### config.mk
export PLATFORM = ihp-sg13g2
export DESIGN_NAME = sms_sram_init_ctrl
export DESIGN_NICKNAME = d
export VERILOG_FILES = /design/src/rtl/sms_sram_init_ctrl_pkg.sv /design/src/rtl/sms_sram_init_ctrl.sv
export SDC_FILE = /design/constraint.sdc
export NUM_CORES = 1
export LEC_CHECK = 0
export BUFFER_PORTS_ARGS = -buffer_cell sg13g2_buf_2
export CAP_MARGIN = 20
export CORE_UTILIZATION = 48
export CTS_BUF_LIST = sg13g2_buf_8 sg13g2_buf_16
export DETAILED_ROUTE_END_ITERATION = 10
export GPL_ROUTABILITY_DRIVEN = 1
export HOLD_SLACK_MARGIN = 0.08
export PLACE_DENSITY = 0.89
export SLEW_MARGIN = 30
export SYNTH_ARGS = -nofsm -noshare
export SYNTH_HDL_FRONTEND = slang
export SYNTH_SLANG_ARGS = --single-unit
### constraint.sdc
create_clock -name hclk -period 2.18 [get_ports hclk]
set_clock_uncertainty 0.05 [all_clocks]
set_input_delay 0.436 -clock hclk [delete_from_list [all_inputs] [get_ports hclk]]
set_output_delay 0.436 -clock hclk [all_outputs]
set_load 0.03 [all_outputs]
### src/rtl/sms_sram_init_ctrl_pkg.sv
`default_nettype none
// ============================================================================
// Module : sms_sram_init_ctrl_pkg
// Brief  : Shared types and helpers for the SMS SRAM init sequencer.
// Rev    : 1.0  initial release
// ============================================================================
package sms_sram_init_ctrl_pkg;

  // Sequencer states (2-bit encoding shared with the SMS block)
  typedef enum logic [1:0] {
    ST_IDLE  = 2'd0,
    ST_CLEAR = 2'd1,
    ST_LOAD  = 2'd2,
    ST_FILL  = 2'd3
  } state_t;

  // Bus byte enables are little-endian (be[k] -> bits [8k+7:8k]) while the
  // SPRAM lanes are numbered from the top byte down, so the bits are mirrored.
  function automatic logic [3:0] be_to_lane_we(input logic [3:0] be);
    return {be[0], be[1], be[2], be[3]};
  endfunction

endpackage : sms_sram_init_ctrl_pkg
`default_nettype wire

### src/rtl/sms_sram_init_ctrl.sv
`default_nettype none
// ============================================================================
// Module : sms_sram_init_ctrl
// Brief  : Init sequencer for the SMS byte-lane SPRAM. Zero-clears the array
//          or streams in a program image and zero-fills the remainder; bus
//          accesses are held off until init finishes, then passed through.
// Rev    : 1.0  initial release
// ============================================================================
module sms_sram_init_ctrl
  import sms_sram_init_ctrl_pkg::*;
#(
  parameter int AW         = 14,
  parameter bit AUTO_CLEAR = 1'b1
) (
  input  logic          hclk,
  input  logic          hresetn,
  // init control
  input  logic          init_start,
  input  logic          init_mode,
  input  logic [AW:0]   init_len,
  // load stream
  input  logic          ld_valid,
  input  logic [31:0]   ld_data,
  output logic          ld_ready,
  // bus side
  input  logic          bus_req,
  input  logic          bus_we,
  input  logic [3:0]    bus_be,
  input  logic [AW-1:0] bus_addr,
  input  logic [31:0]   bus_wdata,
  output logic          bus_gnt,
  output logic [31:0]   bus_rdata,
  output logic          bus_rvalid,
  // SRAM side
  output logic          ram_cs,
  output logic [3:0]    ram_we,
  output logic [AW-1:0] ram_addr,
  output logic [31:0]   ram_wdata,
  input  logic [31:0]   ram_rdata,
  // status
  output logic          init_busy,
  output logic          init_done
);

  localparam logic [AW-1:0] LAST_ADDR = '1;
  // Full-array load length; such a load has nothing left to zero-fill.
  localparam logic [AW:0]   FULL_LEN  = {1'b1, {AW{1'b0}}};
  localparam state_t        RST_STATE = AUTO_CLEAR ? ST_CLEAR : ST_IDLE;

  state_t        state, state_nxt;
  logic [AW-1:0] cnt, cnt_nxt;
  logic [AW:0]   len, len_nxt;
  logic          done, done_nxt;
  logic          rvalid;

  // State, address counter, captured length and sticky done flag
  always_ff @(posedge hclk) begin
    if (!hresetn) begin
      state <= RST_STATE;
      cnt   <= '0;
      len   <= '0;
      done  <= 1'b0;
    end else begin
      state <= state_nxt;
      cnt   <= cnt_nxt;
      len   <= len_nxt;
      done  <= done_nxt;
    end
  end

  // Read data is valid exactly one cycle after a granted read
  always_ff @(posedge hclk) begin
    if (!hresetn) begin
      rvalid <= 1'b0;
    end else begin
      rvalid <= bus_gnt & ~bus_we;
    end
  end

  // Next-state logic and the SRAM port mux (bus passthrough vs. init writes)
  always_comb begin
    state_nxt = state;
    cnt_nxt   = cnt;
    len_nxt   = len;
    done_nxt  = done;
    ram_cs    = 1'b0;
    ram_we    = 4'h0;
    ram_addr  = cnt;
    ram_wdata = '0;
    ld_ready  = 1'b0;
    bus_gnt   = 1'b0;

    case (state)
      ST_IDLE: begin
        // Bus owns the SRAM in IDLE, even in the cycle a start is accepted.
        bus_gnt   = bus_req;
        ram_cs    = bus_req;
        ram_addr  = bus_addr;
        ram_wdata = bus_wdata;
        ram_we    = {4{bus_req & bus_we}} & be_to_lane_we(bus_be);
        if (init_start) begin
          done_nxt = 1'b0;
          len_nxt  = init_len;
          cnt_nxt  = '0;
          if (!init_mode) begin
            state_nxt = ST_CLEAR;
          end else if (init_len != '0) begin
            state_nxt = ST_LOAD;
          end else begin
            state_nxt = ST_FILL;
          end
        end
      end

      ST_CLEAR, ST_FILL: begin
        // FILL differs from CLEAR only in its starting address (= len).
        ram_cs  = 1'b1;
        ram_we  = 4'hF;
        cnt_nxt = cnt + 1'b1;
        if (cnt == LAST_ADDR) begin
          state_nxt = ST_IDLE;
          done_nxt  = 1'b1;
        end
      end

      ST_LOAD: begin
        ld_ready = 1'b1;
        if (ld_valid) begin
          ram_cs    = 1'b1;
          ram_we    = 4'hF;
          ram_wdata = ld_data;
          cnt_nxt   = cnt + 1'b1;
          if ({1'b0, cnt} == len - 1'b1) begin
            if (len == FULL_LEN) begin
              state_nxt = ST_IDLE;
              done_nxt  = 1'b1;
            end else begin
              state_nxt = ST_FILL;
            end
          end
        end
      end

      default: state_nxt = ST_IDLE;
    endcase

    // While reset is asserted nothing touches the SRAM or the handshakes.
    if (!hresetn) begin
      ram_cs   = 1'b0;
      ram_we   = 4'h0;
      ld_ready = 1'b0;
      bus_gnt  = 1'b0;
    end
  end

  assign bus_rdata  = ram_rdata;
  assign bus_rvalid = rvalid;
  assign init_busy  = (state != ST_IDLE);
  assign init_done  = done;

endmodule : sms_sram_init_ctrl
`default_nettype wire
==> flow_summary.toml <==
[logic_synthesis]
synth_top_area_cell = "dfrbpq_1"
synth_area_leaders = "dfrbpq_1, a22oi_1, mux2_1"
yosysSeqAreaShare = 0.320
synth_area_per_cell_um2 = 13.0
syn_area_um2 = 5060
yosysUniqueCellTypes = 34
synth_warnings = 1
synth_top_area_frac = 0.320
syn_inst = 389
ys_ff_latch = 33

[final_layout]
drive_gt1_frac = 0.306
fin_cells = 569
antennaDiodeCount = 0
layout_commonest_cell = "buf_2"
final_nets = 700
fillers = 539
finish.utilization = 0.670
mostFrequentLayoutCells = "buf_2, inv_1, a22oi_1"
syn_to_final_growth_pct = 33.1

[die]
die_height_um = 138
dieArea_um2 = 18900
coreArea_um2 = 10000
taps = 0
initial_utilization = 0.503
die_w_um = 138
pin_count = 224
fp-row-count = 26

[route]
postRouteAntennaNets = 0
via_per_inst = 5.63
wl_um = 14100
vias = 3203
drt_iter0_markers = 170
dr.pass1.iters = 4
drc = 0
route.detailed.wl_per_inst_um = 24.8

[hold_path]
min_to = "len[5]"
worstHoldStart = "len[5]"
hp-class = "register to register"
hold_depth = 2

[critical_path]
reg2reg_slack_ns = 0.56
worstPathArrival_ns = 1.45
r2r_start = "len[0]"
worstSetupEndpointType = "output pin"
required_ns = 1.69
path_max_fanout = 8
r2r_cells = 6
critPathLaunchType = "register"
path_class = "register to output pin"
worstReg2RegEnd = "state[0]"

[global_route]
gr-usage-all-layers = 0.0991
grt_start_max_net_pins = 9
grt_pass1_wl_um = 21300
grt_pass1_vias = 3206
antenna_found_initial = 0
grt-ovfl-total = 0

[placement]
dp_hpwl_um = 12200
port_buffers = 159
finalWeightedCongestion = 0.560
dp.cells = 553
pre_cts_slack_ns = 0.394

[clock_tree]
cts_resized = 0
cts_tree = "built"
root_buffer = "buf_8"
holdBufCountCts = 0
numCtsBuffers = 9
path_clk_slew_ns = 0.03
clock_latency_ns = 0.17
cts_buffer_depth = 2
htree_levels = 3
cts_setup_buffers = 0
cts_sinks = 33

[sta]
worstMarginPinSlew_ns = 0.269
tns_ns = 0
rsz0062_at_grt = "no"
slew_headroom = 0.893
slew_viol_final = 0
drv_fanout = 0
fin_crit_ns = 1.94
setup_violations = 0
fin_ws_ns = 0.240
fmax_mhz = 516
timing.final.crit_share = 0.890
hold_viol = 0

[job]
max_cap_violations = 0

[pwr]
powerDensity_nw_per_um2 = 213
p_leak_nw = 242
vdd.ir_drop.worst_mv = 2.82

[run_status]
status = "finished, final reports clean"
-- final cells by class --
class,instances,area [um^2],area share
clock buffers,9,212,0.0315
clock inverters,7,38.1,0.00566
inverters,43,234,0.0348
multi-input cells,259,2760,0.410
flip-flops and latches,33,1620,0.240
tie cells,33,240,0.0356
repair buffers,185,1630,0.243
-- layer usage --
metal   wire [um]  global-route usage  up-vias
Metal2       8060               0.276     1462
Metal1          -                   -     1657
Metal3       5430               0.137       84
Metal4        609             0.00146        0
Metal5          0                   0        -
-- cells by family after synthesis --
| group | after synthesis | synth area share |
|---|---|---|
| muxes | 20 | 0.0718 |
| DFF | 33 | 0.320 |
| AOI/OAI and AO/OA | 80 | 0.161 |
| other | 1 | 0.00144 |
| and+or+nand+nor | 138 | 0.252 |
| buffers and inverters | 96 | 0.134 |
| xor gates and xnor gates | 21 | 0.0603 |
-- Yosys cell counts, drive strengths merged --
master / instances
o21ai: 13
and3: 3
xnor2: 8
buf: 53
a21oi: 26
or4: 3
nand2b: 7
and4: 2
nand3b: 5
nand4: 7
inv: 43
a22oi: 35
mux2: 20
nand2: 34
a21o: 4
nor3: 9
and2: 2
nand3: 28
xor2: 13
tiehi: 1
a221oi: 2
nor2b: 5
nor2: 21
or2: 2
nor4: 6
or3: 4
dfrbpq: 33
-- registers in the layout, summed over array words and instances, names as in the netlist --
signal,flops
len,15
cnt,14
state,2
bus_rvalid,1
init_done,1
-- power breakdown --
group | switching (W) | total (W) | internal [W]
combinational | 0.0000544 | 0.000116 | 0.0000612
sequential | 0.00000552 | 0.000829 | 0.000823
clock | 0.000177 | 0.000489 | 0.000312
total | 0.000236 | 0.00143 | 0.00120
-- per-stage QoR --
stage | hold WS (ns) | power [W] | area, um^2
finish | 0.281 | 0.00143 | 6730
global route | 0.300 | 0.00148 | 6730
CTS | 0.280 | 0.00144 | 6730
detailed placement | 0.272 | 0.000949 | 6480
global placement | 0.270 | 0.000946 | 6480
floorplan | 0.243 | 0.000910 | 5290
-- worst max-delay path by stage --
stage | startpoint | to | slack [ns] | cells after the start
floorplan | state[0] | ram_we[0] | 0.54 | 7
global placement | ld_valid | ram_wdata[30] | 0.47 | 7
detailed placement | ld_valid | ram_wdata[25] | 0.39 | 7
CTS | state[1] | ram_wdata[25] | 0.23 | 8
global route | state[1] | ram_wdata[4] | 0.09 | 8
finish | state[1] | ram_wdata[25] | 0.24 | 8
-- critical path, stage by stage (launching register included) --
cell	delay, ns
dfrbpq_1	0.23
inv_1	0.09
nor2_1	0.13
and2_1	0.19
buf_1	0.19
buf_1	0.20
a22oi_1	0.10
inv_1	0.04
buf_2	0.12
Note: power is estimated with default switching activity, not from simulation.
